File: src/rtl/bird_motion_ctrl.sv
// Bird sprite sequencer: walks the datapath through draw/erase/move/check once per
// frame step, across the fly, fall and flee phases of a round.
module bird_motion_ctrl #(
    parameter int         TICK_DIV        = 833333,
    parameter int         FLY_STEP_FRAMES = 4,
    parameter int         DIR_HOLD_FRAMES = 32,
    parameter int         ESCAPE_FRAMES   = 600,
    parameter logic [7:0] LFSR_SEED       = 8'hA5
) (
    input  logic       clk,
    input  logic       reset_n,
    input  logic       go,
    input  logic       draw_done,
    input  logic       shot,
    input  logic       flying,
    output logic [3:0] control,
    output logic       active,
    output logic       hit,
    output logic       escaped
);
    localparam int DIV_W  = $clog2(TICK_DIV);
    localparam int STEP_W = $clog2(FLY_STEP_FRAMES + 1);
    localparam int DIRC_W = $clog2(DIR_HOLD_FRAMES + 1);
    localparam int ESC_W  = $clog2(ESCAPE_FRAMES + 1);

    localparam logic [3:0] OP_HOLD    = 4'd0;
    localparam logic [3:0] OP_LEFT    = 4'd1;
    localparam logic [3:0] OP_RIGHT   = 4'd2;
    localparam logic [3:0] OP_UP      = 4'd3;
    localparam logic [3:0] OP_DOWN    = 4'd4;
    localparam logic [3:0] OP_CLEAR   = 4'd5;
    localparam logic [3:0] OP_DRAW    = 4'd6;
    localparam logic [3:0] OP_SHOT    = 4'd7;
    localparam logic [3:0] OP_ESCAPE  = 4'd8;
    localparam logic [3:0] OP_CHECK   = 4'd9;
    localparam logic [3:0] OP_PREHOLD = 4'd11;

    typedef enum logic [2:0] {
        S_IDLE, S_DRAW0, S_WAIT, S_ERASE, S_MOVE, S_DRAW, S_CHECK, S_DONE
    } state_t;

    typedef enum logic [1:0] {M_FLY, M_FALL, M_FLEE} mode_t;

    state_t              state_reg;
    mode_t               mode_reg;
    logic [1:0]          dir_reg;
    logic [DIV_W-1:0]    div_reg;
    logic [STEP_W-1:0]   step_reg;
    logic [DIRC_W-1:0]   dirc_reg;
    logic [ESC_W-1:0]    esc_reg;
    logic [7:0]          lfsr_reg;
    logic                tick_pend_reg;

    logic tick;
    logic lfsr_fb;
    logic consume;
    logic step_now;
    logic esc_due;

    assign tick     = (div_reg == DIV_W'(TICK_DIV - 1));
    assign lfsr_fb  = lfsr_reg[7] ^ lfsr_reg[5] ^ lfsr_reg[4] ^ lfsr_reg[3];
    assign consume  = (state_reg == S_WAIT) && tick_pend_reg;
    assign step_now = consume &&
                      ((mode_reg != M_FLY) || (step_reg == STEP_W'(FLY_STEP_FRAMES - 1)));
    assign esc_due  = (esc_reg >= ESC_W'(ESCAPE_FRAMES));

    always_ff @(posedge clk or negedge reset_n) begin
        if (!reset_n) begin
            state_reg     <= S_IDLE;
            mode_reg      <= M_FLY;
            dir_reg       <= '0;
            div_reg       <= '0;
            step_reg      <= '0;
            dirc_reg      <= '0;
            esc_reg       <= '0;
            lfsr_reg      <= LFSR_SEED;
            tick_pend_reg <= 1'b0;
        end else begin
            div_reg <= tick ? '0 : div_reg + 1'b1;
            if (tick)
                lfsr_reg <= {lfsr_reg[6:0], lfsr_fb};
            // A tick landing while one is already pending is dropped, not queued.
            if (consume)
                tick_pend_reg <= 1'b0;
            else if (tick)
                tick_pend_reg <= 1'b1;
            if (tick && (mode_reg == M_FLY) && (state_reg != S_IDLE) && !esc_due)
                esc_reg <= esc_reg + 1'b1;

            case (state_reg)
                S_IDLE: begin
                    if (go) begin
                        mode_reg  <= M_FLY;
                        step_reg  <= '0;
                        dirc_reg  <= '0;
                        esc_reg   <= '0;
                        dir_reg   <= lfsr_reg[1:0];
                        state_reg <= S_DRAW0;
                    end
                end
                S_DRAW0: if (draw_done) state_reg <= S_WAIT;
                S_WAIT: begin
                    if (step_now) begin
                        step_reg  <= '0;
                        state_reg <= S_ERASE;
                    end else if (consume) begin
                        step_reg <= step_reg + 1'b1;
                    end
                end
                S_ERASE: if (draw_done) state_reg <= S_MOVE;
                S_MOVE:  state_reg <= S_DRAW;
                S_DRAW:  if (draw_done) state_reg <= S_CHECK;
                S_CHECK: begin
                    // A hit outranks the escape timeout when both land on the same check.
                    if ((mode_reg == M_FLY) && shot) begin
                        mode_reg  <= M_FALL;
                        state_reg <= S_WAIT;
                    end else if ((mode_reg == M_FLY) && esc_due) begin
                        mode_reg  <= M_FLEE;
                        state_reg <= S_WAIT;
                    end else if ((mode_reg != M_FLY) && !flying) begin
                        state_reg <= S_DONE;
                    end else begin
                        state_reg <= S_WAIT;
                        if (mode_reg == M_FLY) begin
                            if (dirc_reg == DIRC_W'(DIR_HOLD_FRAMES - 1)) begin
                                dirc_reg <= '0;
                                dir_reg  <= lfsr_reg[1:0];
                            end else begin
                                dirc_reg <= dirc_reg + 1'b1;
                            end
                        end
                    end
                end
                S_DONE:  state_reg <= S_IDLE;
                default: state_reg <= S_IDLE;
            endcase
        end
    end

    always_comb begin
        control = OP_HOLD;
        case (state_reg)
            S_DRAW0, S_DRAW: control = OP_DRAW;
            S_WAIT:          control = OP_PREHOLD;
            S_ERASE:         control = OP_CLEAR;
            S_CHECK:         control = OP_CHECK;
            S_MOVE: begin
                case (mode_reg)
                    M_FALL:  control = OP_SHOT;
                    M_FLEE:  control = OP_ESCAPE;
                    default: begin
                        case (dir_reg)
                            2'd0:    control = OP_LEFT;
                            2'd1:    control = OP_RIGHT;
                            2'd2:    control = OP_UP;
                            default: control = OP_DOWN;
                        endcase
                    end
                endcase
            end
            default:         control = OP_HOLD;
        endcase
    end

    assign active  = (state_reg != S_IDLE);
    assign hit     = (state_reg == S_DONE) && (mode_reg == M_FALL);
    assign escaped = (state_reg == S_DONE) && (mode_reg == M_FLEE);

endmodule

File: config.mk
export PLATFORM = ihp-sg13g2
export DESIGN_NAME = bird_motion_ctrl
export DESIGN_NICKNAME = d
export VERILOG_FILES = /design/src/rtl/bird_motion_ctrl.sv
export SDC_FILE = /design/constraint.sdc
export NUM_CORES = 1
export LEC_CHECK = 0
export ABC_CLOCK_PERIOD_IN_PS = 2000
export BUFFER_PORTS_ARGS = -buffer_cell sg13g2_buf_2
export CORE_ASPECT_RATIO = 0.5
export CORE_UTILIZATION = 40
export CTS_BUF_LIST = sg13g2_buf_16
export CTS_CLUSTER_DIAMETER = 120
export DETAILED_ROUTE_END_ITERATION = 8
export HOLD_SLACK_MARGIN = 0.02
export PLACE_DENSITY = 0.59
export SYNTH_ARGS = -nofsm -noshare
export SYNTH_HDL_FRONTEND = slang
export SYNTH_SLANG_ARGS = --single-unit
File: constraint.sdc
create_clock -name clk -period 2 [get_ports clk]
set_input_delay 0.2 -clock clk [delete_from_list [all_inputs] [get_ports clk]]
set_output_delay 0.2 -clock clk [all_outputs]
set_load 0.01 [all_outputs]
# After elaboration in Yosys (flattened, before gate mapping)
# Index checks and enable logic that the tools add are counted.
totals:
  in_bits: 6
  regBits: 55
  elab_cells: 110
op_classes:
  magnitude_cmp: 1
  n_addsub: 4
  eq_ne: 26
  muxes: 40
  n_bitwise: 3
  reduce_logical: 27
ops:
  columns: ["operator", "count"]
  rows:
  - ["$mux W6", 6]
  - ["$mux W3", 11]
  - ["$mux W10", 3]
  - ["$pmux W3 S8", 1]
  - ["$add A20 B1 Y20 const B", 1]
  - ["$eq A20 B20 Y1 const B", 1]
  - ["$mux W20", 1]
  - ["$ne A2 B2 Y1 const B", 10]
  - ["$pmux W4 S5", 1]
  - ["$mux W2", 9]
  - ["$eq A3 B3 Y1 const B", 4]
  - ["$pmux W6 S2", 1]
  - ["$add A10 B1 Y10 const B", 1]
  - ["$ge A10 B10 Y1 const B", 1]
  - ["$logic_and A1 B1 Y1", 10]
  - ["$eq A3 B2 Y1 const B", 3]
  - ["$pmux W3 S3", 1]
  - ["$pmux W2 S2", 2]
  - ["$pmux W4 S2", 1]
  - ["$reduce_bool A2 Y1", 4]
  - ["$reduce_and A7 Y1", 1]
  - ["$add A6 B1 Y6 const B", 1]
  - ["$eq A6 B5 Y1 const B", 1]
  - ["$ne A3 B3 Y1 const B", 2]
  - ["other kinds (16)", 24]

# Longest topological paths before layout
# Gate-level depths: netlist of run 1.
depth:
  word_depth: 7
  mapped_depth: 7
  ltp_nobuf: 6

# Least setup slack after synthesis of run 1
# OpenSTA, ideal clock, no wires.
synth_timing:
  kind: "register to register"
  startpoint: "register div_reg[0]"
  endpoint: "register esc_reg[7]"
  n_path_buf: 1
  setup_slack_ns: 0.668
  stages_incl_launch_ff: 8
  t_arrival_ns: 1.213
  period_less_slack_ns: 1.332
  cell_sequence: "dfrbpq_1 > or2_1 > nor4_2 > nand3_1 > buf_1 > nor4_1 > mux2_1 > a21o_1"
synth_via:
  elab_chain_len: 7
synth_rtl:
  columns: ["item", "line", "text"]
  rows:
  - ["start: declaration", "47", "logic [DIV_W-1:0] div_reg;"]
  - ["start signal: assignment", "79", "div_reg <= tick ? '0 : div_reg + 1'b1;"]
  - ["$eq A20 B20 Y1 *", "60", "assign tick = (div_reg == DIV_W'(TICK_DIV - 1));"]
  - ["$logic_and A1 B1 Y1 * (3 in series)", "87", "if (tick && (mode_reg == M_FLY) && (state_reg != S_IDLE) && !esc_due)"]
  - ["$mux W10 *", "87", null]
  - ["$mux W10", "92", "if (go) begin"]
  - ["$mux W10 *", "90", "case (state_reg)"]
  - ["end signal: assignment", "88", "esc_reg <= esc_reg + 1'b1;"]
  - ["end: declaration", "50", "logic [ESC_W-1:0] esc_reg;"]
# Every way passes the cells marked *; elsewhere a longest branch is shown, timed or not.
# A chain may end at the register's enable or synchronous reset.

# Worst setup path after layout of run 1
layout_timing:
  startpoint: "register div_reg[0]"
  endpoint: "register div_reg[19]"
layout_via:
  elab_chain_len: 2
layout_rtl:
  columns: ["item", "line"]
  rows:
  - ["$add A20 B1 Y20 / $eq A20 B20 Y1 (equally long branches)", "79, 60"]
  - ["$mux W20 *", "79"]
# Marked as above.

==> run metrics, run 1 <==
status finished, final reports clean; Synth area leader dfrbpq_1; Via density 6.432; CTS tree built; critical path class reg -> reg; H-Tree Depth 3; Tcrit/Tclk final 74.65%; Hold Crit Class in -> reg; CTS Sinks 55; setup repair after global routing missed its margin false; #FFs+latches synth 55; top cell type's share of synthesized area 51.46%; buffer count from post-CTS setup fixing 0; largest net degree at the start of global routing 9; setup_tns 0 ps; ratio of cells with drive above 1 in the final layout 8.475%; antenna viol nets, final 0; Final min period 1493 ps; CTS root buf buf_16; CTS max path bufs 2; Yosys Warn Count 1; Initial Util 40.90%; input/output buffers 12; clock slew at reported path FFs 20 ps; CP Max Fanout 7; Power Dens Cells 554.0 nW/um2; cts hold-fix bufs 0; fin nets 361; die height 115.9 um; vias in the first global route 2,305; WHS Path Cells 3; # rows 21; VDD IR max 5.709 mV; reg2reg path depth 6; Tightest Pin Transition 320.3 ps; CORE AREA 12,800 um2; IO Pins 13; syn avg cell area 16.26 um2; leak pwr 466.1 nW; drt total wl 8045 um; antenna violations before repair 0; Final Hold Viols 0; Worst R2R Start div_reg[0]; area of the mapped netlist 5236 um2; ANT cells 0; first-pass GRT wire length 13,450 um; Slew Limit Fails 0; post-synthesis sequential area ratio 51.46%; Filler cells 751; post-synthesis cell count 322; Post-DP HPWL 6103 um; Total Power 3.231 mW; die area 22,810 um2; hold wc startpoint shot; critical path arrival 1540 ps; all-layer global routing usage 4.992%; Net Count, Synth 328; DR iter-0 viols 148; number of remaining DRC errors 0; Required @ worst endpoint 2040 ps; DRT Pass-1 Iters 4; hold path endpoint mode_reg[0]; well tap count 0; Worst-Skew Late Latency 160 ps; largest cells by area after synthesis dfrbpq_1 51%, nand2_1 6.0%, o21ai_1 5.5%; max-fanout violation count 0; Slew headroom 87.23%; Reg-to-Reg End div_reg[19]; drt wl/cell 22.73 um; Syn-to-layout area delta 11.37%; vias post-DR 2,277; max reg flops 20; internal reg-to-reg setup slack 510 ps; TritonCTS Buffers 9; Worst Clk Skew 1.546 ps; total grt overflow 0; RePlAce Congestion 0.4355; DIE WIDTH 196.8 um; maximum clock rate 669.8 MHz; max cap viols 0; Synth cell types 30; CTS resizes 0; Worst Setup End Kind flop; startpoint type of the worst setup path flop; post-route core utilization 45.55%; Final setup viols 0
## layer usage
layer | global-route usage (%) | vias to the layer above | routed length, um
Metal3 | 7.556 | 46 | 3453
Metal4 | 0.03911 | 0 | 252
Metal2 | 13.00 | 1023 | 4339
Metal5 | 0 | - | 0
Metal1 | - | 1208 | -
## synth_stat cells
| cell type | n |
|---|---|
| nor4_1 | 6 |
| and2_1 | 2 |
| nand3b_1 | 4 |
| o21ai_1 | 32 |
| nor2_2 | 3 |
| nand2_1 | 43 |
| a22oi_1 | 4 |
| nand3_1 | 16 |
| and4_1 | 2 |
| nor2_1 | 36 |
| a221oi_1 | 1 |
| or2_1 | 7 |
| nor3_1 | 13 |
| a21oi_1 | 12 |
| buf_1 | 9 |
| or2_2 | 1 |
| or3_1 | 1 |
| nor4_2 | 4 |
| nor3_2 | 1 |
| and3_1 | 3 |
| inv_1 | 20 |
| xor2_1 | 11 |
| mux2_1 | 7 |
| nand4_1 | 6 |
| dfrbpq_1 | 55 |
| or4_1 | 1 |
| xnor2_1 | 14 |
| nor2b_1 | 4 |
| a21o_1 | 2 |
| nand2b_1 | 2 |
## kinds of logic after synthesis
kind of cell    after synthesis  synth area share [%]
buf+inv                      29                 3.326
simple gates                155                 26.65
compound gates               51                 9.214
mux                           7                 2.426
xor+xnor                     25                 6.930
flops                        55                 51.46
## power by group
part           switching, mW  internal, mW  total, mW
Combinational          0.312         0.205      0.517
Sequential            0.0988          1.66       1.76
Clock                  0.301         0.655      0.956
Total                  0.712          2.52       3.23
## cell usage in the layout, fill, tap and decap left out, types with 3 or more instances in the layout
cell and count:
o21ai_1 32, nor4_2 4, nor2_2 3, a22oi_1 4, buf_2 12, nand3_1 16, xor2_1 11, xnor2_1 14
a21oi_1 12, nor2_1 36, dfrbpq_1 55, nand3b_1 4, or2_1 7, nor4_1 6, inv_1 21, buf_16 9
nand2_1 43, nor3_1 13, and3_1 3, nand4_1 6, nor2b_1 4, mux2_1 7, buf_1 19
## cell type report
class	count	area, um2	share of cell area, %
Sequential cell	55	2694	46.20
Multi-Input combinational cell	238	2368	40.60
Clock buffer	9	408.2	7.001
Timing Repair Buffer	31	246.8	4.231
Inverter	20	108.9	1.867
Clock inverter	1	5.443	0.09334
## how the worst max path moves through the flow
stage,startpoint,endpoint
after floorplan,div_reg[0],esc_reg[7]
after global placement,div_reg[0],div_reg[19]
after detailed placement,div_reg[0],div_reg[19]
after CTS,div_reg[0],div_reg[19]
after global routing,div_reg[0],div_reg[19]
final,div_reg[0],div_reg[19]
## metrics by stage
stage | instance area (um2) | setup WS (ps) | cells | hold slack [ps]
after floorplan | 5236 | 667.8 | 322 | 253.3
after global routing | 5831 | 396.7 | 354 | 228.2
after global placement | 5418 | 557.8 | 344 | 262.2
final | 5831 | 507.0 | 354 | 213.8
after detailed placement | 5418 | 526.3 | 344 | 271.3
after CTS | 5831 | 509.1 | 354 | 201.3
## critical path, stage by stage, from the launching register on
cell and delay, ps:
dfrbpq_1 240, nand4_1 300, nor2_2 160, and4_1 210
nand4_1 200, nor2_2 90, mux2_1 170
Power figures use the tool's default switching activity.
==> inputs of run 2 (changes only) <==
Settings changed: ABC_AREA set to 1, ABC_CLOCK_PERIOD_IN_PS 2000 to 1250, PLACE_DENSITY 0.59 to 0.62.
Clock period 2 ns to 1.25 ns, I/O delays scaled along.
==> run 2 against run 1 <==
The flow now finishes with violations (negative setup slack); fmax up 7.3%; die area down 6.2%; final cell count up 21%; non-clock buffer count up 77; worst hold slack worse by 54 ps; worst setup slack worse by 650 ps; register-to-register slack worse by 650 ps; power up 57%; critical path depth up 5; clock power up 64%; first-iteration DRC count up 26%; critical path type unchanged.
==> run metrics, run 2 <==
Worst Clk Skew 2.078 ps; IO Pins 13; drt total wl 8458 um; H-Tree Depth 3; Critical path buffers and inverters 2; max cap viols 0; Slowest cell on crit path dfrbpq_2; largest net degree at the start of global routing 9; Synth area leader dfrbpq_1; startpoint type of the worst setup path flop; Final min period 1392 ps; ys flop type dfrbpq_1; most frequent cells in the layout 81 x buf_1, 47 x dfrbpq_1, 36 x inv_1, 33 x nor2_1, 33 x nand2_1; DP Worst Slack -80.31 ps; Final Hold Viols 0; Tightest Pin Transition 265.6 ps; Hold Crit Class in -> async; ANT cells 0; vias post-DR 2,422; #FFs+latches synth 55; max-fanout violation count 0; vias in the first global route 2,481; Synth cell types 25; violated checks negative setup slack; top cell type's share of synthesized area 55.97%; Final setup viols 12; DRT Pass-1 Iters 4; maximum clock rate 718.4 MHz; input/output buffers 12; most frequent cell after synthesis dfrbpq_1; Yosys Warn Count 1; CTS Sinks 55; DIE WIDTH 190.1 um; CP startpoint div_reg[1]; ratio of cells with drive above 1 in the final layout 22.43%; Via density 5.659; antenna violations before repair 0; largest cells by area after synthesis dfrbpq_1 56%, nor2_1 6.3%, nand2_1 6.0%; CTS root buf buf_16; post-route core utilization 54.50%; VDD IR max 16.88 mV; well tap count 0; Worst Setup EP div_reg[19]; Slew headroom 89.41%; Synth top cells by count 55 x dfrbpq_1, 42 x nor2_1, 41 x inv_1, 40 x nand2_1, 24 x nor3_1; Slew Limit Fails 0; die area 21,400 um2; syn avg cell area 15.68 um2; die height 112.6 um; fin nets 429; all-layer global routing usage 5.528%; # rows 20; Critical Path Stages 11; post-synthesis cell count 307; Worst-Skew Late Latency 160 ps; worst-path cell chain nand2_2 > nor3_2 > nand4_1 > buf_2 > nor3_2 > nand4_1 > nor3_2 > buf_1 > nand4_1 > nand2_1 > nor2b_2; critical path arrival 1440 ps; Tcrit/Tclk final 111.4%; Post-DP HPWL 6165 um; setup repair after global routing missed its margin true; Net Count, Synth 313; Initial Util 41.20%; total grt overflow 0; Syn-to-layout area delta 32.30%; number of remaining DRC errors 0; RePlAce Congestion 0.4404; critical path class reg -> reg; TritonCTS Buffers 9; CP Max Fanout 3; clock slew at reported path FFs 20 ps; CP delay by family, top simple AND/OR/NAND/NOR gates; internal reg-to-reg setup slack -140 ps; status complete, but fails checks; leak pwr 374.1 nW; Worst Setup End Kind flop; Total Power 5.071 mW; max incr delay on CP 200 ps; Required @ worst endpoint 1300 ps; DR iter-0 viols 186; drt wl/cell 19.76 um; Power Dens Cells 796.2 nW/um2; CTS max path bufs 2; most common cell after layout, fill and taps aside buf_1; Reg-to-Reg End div_reg[19]; reg2reg path depth 11; max reg flops 20; post-synthesis sequential area ratio 55.97%; setup_tns -885.6 ps; first-pass GRT wire length 13,950 um; CORE AREA 11,680 um2; area of the mapped netlist 4814 um2; CTS tree built; Worst Setup Slack, final -142.0 ps; Worst R2R Start div_reg[1]; antenna viol nets, final 0
[run 2: logic make-up (layout without fill, tap and decap cells)]
logic type | count (synthesis) | after routing | share of synthesized area (%)
AO/OA/AOI/OAI | 45 | 45 | 8.593
buffers and inverters | 44 | 165 | 5.089
flip-flops | 55 | 55 | 55.97
multiplexers | 3 | 3 | 1.131
AND/OR/NAND/NOR | 152 | 152 | 26.80
XOR/XNOR | 8 | 8 | 2.412
[run 2: per-stage QoR]
step	hold WS, ps	area [um2]	cells
2_1_floorplan	222.0	4854	307
3_3_place_gp	256.0	5436	383
3_5_place_dp	258.6	5436	383
4_1_cts	152.8	6102	416
5_1_grt	148.4	6369	428
6_report	160.2	6369	428
[run 2: how the worst min path moves through the flow]
stage	endpoint	depth (start not counted)	startpoint	slack, ps
4_1_cts	esc_reg[8]	1	reset_n	150
5_1_grt	esc_reg[8]	1	reset_n	150
2_1_floorplan	dir_reg[0]	0	reset_n	220
3_5_place_dp	dirc_reg[5]	2	dirc_reg[5]	260
3_3_place_gp	dirc_reg[5]	2	dirc_reg[5]	260
6_report	esc_reg[8]	1	reset_n	160
[run 2: where the power goes]
group | internal [mW] | switching [mW]
clock | 1.06 | 0.505
combinational | 0.339 | 0.492
sequential | 2.59 | 0.0772
[run 2: timing repair]
item | 4_1_cts | 5_1_grt
hold buffers | 0 | 0
setup endpoints to repair | 16 | 44
pin swaps | 10 | 21
resized for setup | 22 | 41
setup buffers | 18 | 21
[run 2: final cells by class]
cell class,instances,area (um2)
Sequential cell,55,2709
Inverter,41,266.7
Timing Repair Buffer,108,901.8
Multi-Input combinational cell,208,2045
Clock inverter,7,38.10
Fill cell,634,5316
Clock buffer,9,408.2
[run 2: routing by layer]
metal   GRT usage [%]  routed length [um]  up-vias
Metal1              -                   -     1292
Metal2          14.37                4661     1056
Metal3          8.370                3418       74
Metal4         0.1963                 378        0
Metal5              0                   0        -
==> inputs of run 3 (changes only) <==
Settings changed: CORE_UTILIZATION 40 to 54, PLACE_DENSITY 0.62 to 0.79, SLEW_MARGIN set to 5.
==> run 3 against run 2 <==
Sequential power is essentially flat; first-iteration DRC count shrank 17%; clock-buffer cell count is the same; worst setup slack lost 12 ps; sequential share of layout area grew 1.2 points; flip-flop and latch count is the same; critical path depth grew 1; largest power group unchanged; via count grew 3.8%; the run still ends with negative setup slack unresolved; cell area shrank 3.0%.
==> run metrics, run 3 (synthesized netlist as in run 2, its figures left out) <==
post-route core utilization 72.33%; Slowest cell on crit path dfrbpq_2; Final Hold Viols 0; Most Crowded Layer GR Metal2; DP Worst Slack -143.2 ps; fin nets 411; Metal4 Use GR 0.1332%; Tcrit/Tclk final 112.3%; antenna viol nets, final 0; most frequent cells in the layout 60 x buf_1, 49 x dfrbpq_1, 37 x inv_1, 31 x nor2_1, 30 x nand2_1; Required @ worst endpoint 1290 ps; all-layer global routing usage 7.353%; total grt overflow 0; RePlAce Congestion 0.4390; die area 17,150 um2; Via density 6.134; Final setup viols 15; Total Power 5.061 mW; critical path class reg -> reg; Worst-Skew Late Latency 160 ps; first-pass GRT wire length 14,970 um; switching power 1.096 mW; max cap viols 0; setup repair after global routing missed its margin true; CORE AREA 8544 um2; largest net degree at the start of global routing 9; fin area 6180 um2; Initial Util 56.34%; Post-DP HPWL 6208 um; clock slew at reported path FFs 20 ps; DRT Pass-1 Iters 4; TritonCTS Buffers 9; DIE WIDTH 168.5 um; Worst Setup End Kind flop; Post-DP Area 5372 um2; Filler cells 347; clock network power share 31.0%; ratio of cells with drive above 1 in the final layout 23.66%; worst-path cell chain or2_2 > nor3_2 > nand4_1 > nor2_2 > nand2_2 > nor2_2 > nand2_2 > nor2b_2 > nand2_1 > nand2_1 > nand2_1 > nor2b_1; Worst Setup Slack, final -153.7 ps; DR iter-0 viols 155; Slew Limit Fails 0; violated checks negative setup slack; most common cell after layout, fill and taps aside buf_1; combinational share of power 16.4%; Hold Crit Class in -> async; Power Dens Cells 818.9 nW/um2; leak pwr 195.5 nW; Critical path buffers and inverters 0; Worst Clk Skew 1.646 ps; vias in the first global route 2,471; CTS Sinks 55; critical path arrival 1440 ps; CTS tree built; Internal 3.965 mW; antenna violations before repair 0; status complete, but fails checks; Syn-to-layout area delta 28.38%; CTS max path bufs 2; Tightest Pin Transition 244.1 ps; well tap count 0; cts hold-fix bufs 0; input/output buffers 12; startpoint type of the worst setup path flop; number of remaining DRC errors 0; max-fanout violation count 0; IO Pins 13; CTS root buf buf_16; Switching Fraction 21.66%; die height 101.8 um; vias post-DR 2,515; CP Max Fanout 5; CP delay by family, top simple AND/OR/NAND/NOR gates; maximum clock rate 712.4 MHz; # rows 17; drt wl/cell 22.33 um; Final min period 1404 ps; Slew headroom 90.27%; ANT cells 0; sequential share of power 52.6%; max incr delay on CP 190 ps; GR Util Metal3 10.52%; VDD IR max 15.89 mV; H-Tree Depth 3; Crit path top cell by count nand2_1; GR Util Metal2 19.93%; drt total wl 9156 um; max reg flops 20
[run 3: changes by cell type in the layout (fill, tap and decap cells not counted), moves of 2 or more]
| cell | change |
|---|---|
| buf_1 | -21 |
| buf_2 | +6 |
| buf_8 | -4 |
| nand2_1 | -3 |
| nand2_2 | +3 |
| a21oi_1 | +2 |
| a21oi_2 | -2 |
| dfrbpq_1 | +2 |
| dfrbpq_2 | -2 |
| nor2_1 | -2 |
| nor2_2 | +2 |
| nor2b_1 | +2 |
| nor2b_2 | -2 |
[run 3: path summary, 6_finish.rpt]
path | from | end | slack (ps) | cells past startpoint
worst max-delay path | div_reg[0] | esc_reg[7] | -150 | 12
worst min-delay path | reset_n | esc_reg[6] | 180 | 1
worst max register to register | div_reg[0] | esc_reg[7] | -150 | 12
worst min register to register | dirc_reg[5] | dirc_reg[5] | 280 | 2
max in group asynchronous | reset_n | div_reg[11] | 630 | 3
min in group clk | shot | mode_reg[0] | 180 | 3
[run 3: area by class of cell]
cell class                      instances  area, um2  area share (%)
Sequential cell                        55       2705           43.78
Multi-Input combinational cell        208       2054           33.24
Timing Repair Buffer                   90      723.9           11.71
Clock buffer                            9      408.2           6.606
Inverter                               41      250.4           4.052
Clock inverter                          7      38.10          0.6166
[run 3: timing repair]
item	CTS	global route
setup buffers	16	11
resized for setup	17	38
endpoints found under the hold margin	0	0
pin swaps	10	16
setup endpoints to repair	32	45
[run 3: routing by layer]
metal	wire length, um	vias up	share of wire (%)
Metal1	-	1260	-
Metal2	4795	1135	52
Metal3	3562	118	39
Metal4	768	2	8.4
Metal5	30	-	0.33
[run 3: stage by stage]
| step | setup TNS (ps) | cells | hold slack [ps] |
|---|---|---|---|
| final | -1020 | 410 | 176.4 |
| after global routing | -3297 | 410 | 170.2 |
| after CTS | -1064 | 406 | 149.2 |
| after detailed placement | -1818 | 375 | 261.9 |
| after global placement | -169.6 | 375 | 256.5 |
| after floorplan | -583.0 | 307 | 222.0 |
[run 3: worst reg2reg max path, stage by stage, from the launching register on]
cell	delay, ps
dfrbpq_2	190
or2_2	160
nor3_2	120
nand4_1	150
nor2_2	110
nand2_2	70
nor2_2	80
nand2_2	60
nor2b_2	90
nand2_1	80
nand2_1	50
nand2_1	60
nor2b_1	60
[run 3: power by group through the flow]
stage | sequential, mW | combinational (mW) | clock [mW]
2_1_floorplan | 2.68 | 0.418 | 0
3_3_place_gp | 2.67 | 0.679 | 0
3_5_place_dp | 2.68 | 0.719 | 0
4_1_cts | 2.66 | 0.762 | 1.58
5_1_grt | 2.67 | 0.931 | 1.66
6_report | 2.66 | 0.831 | 1.57
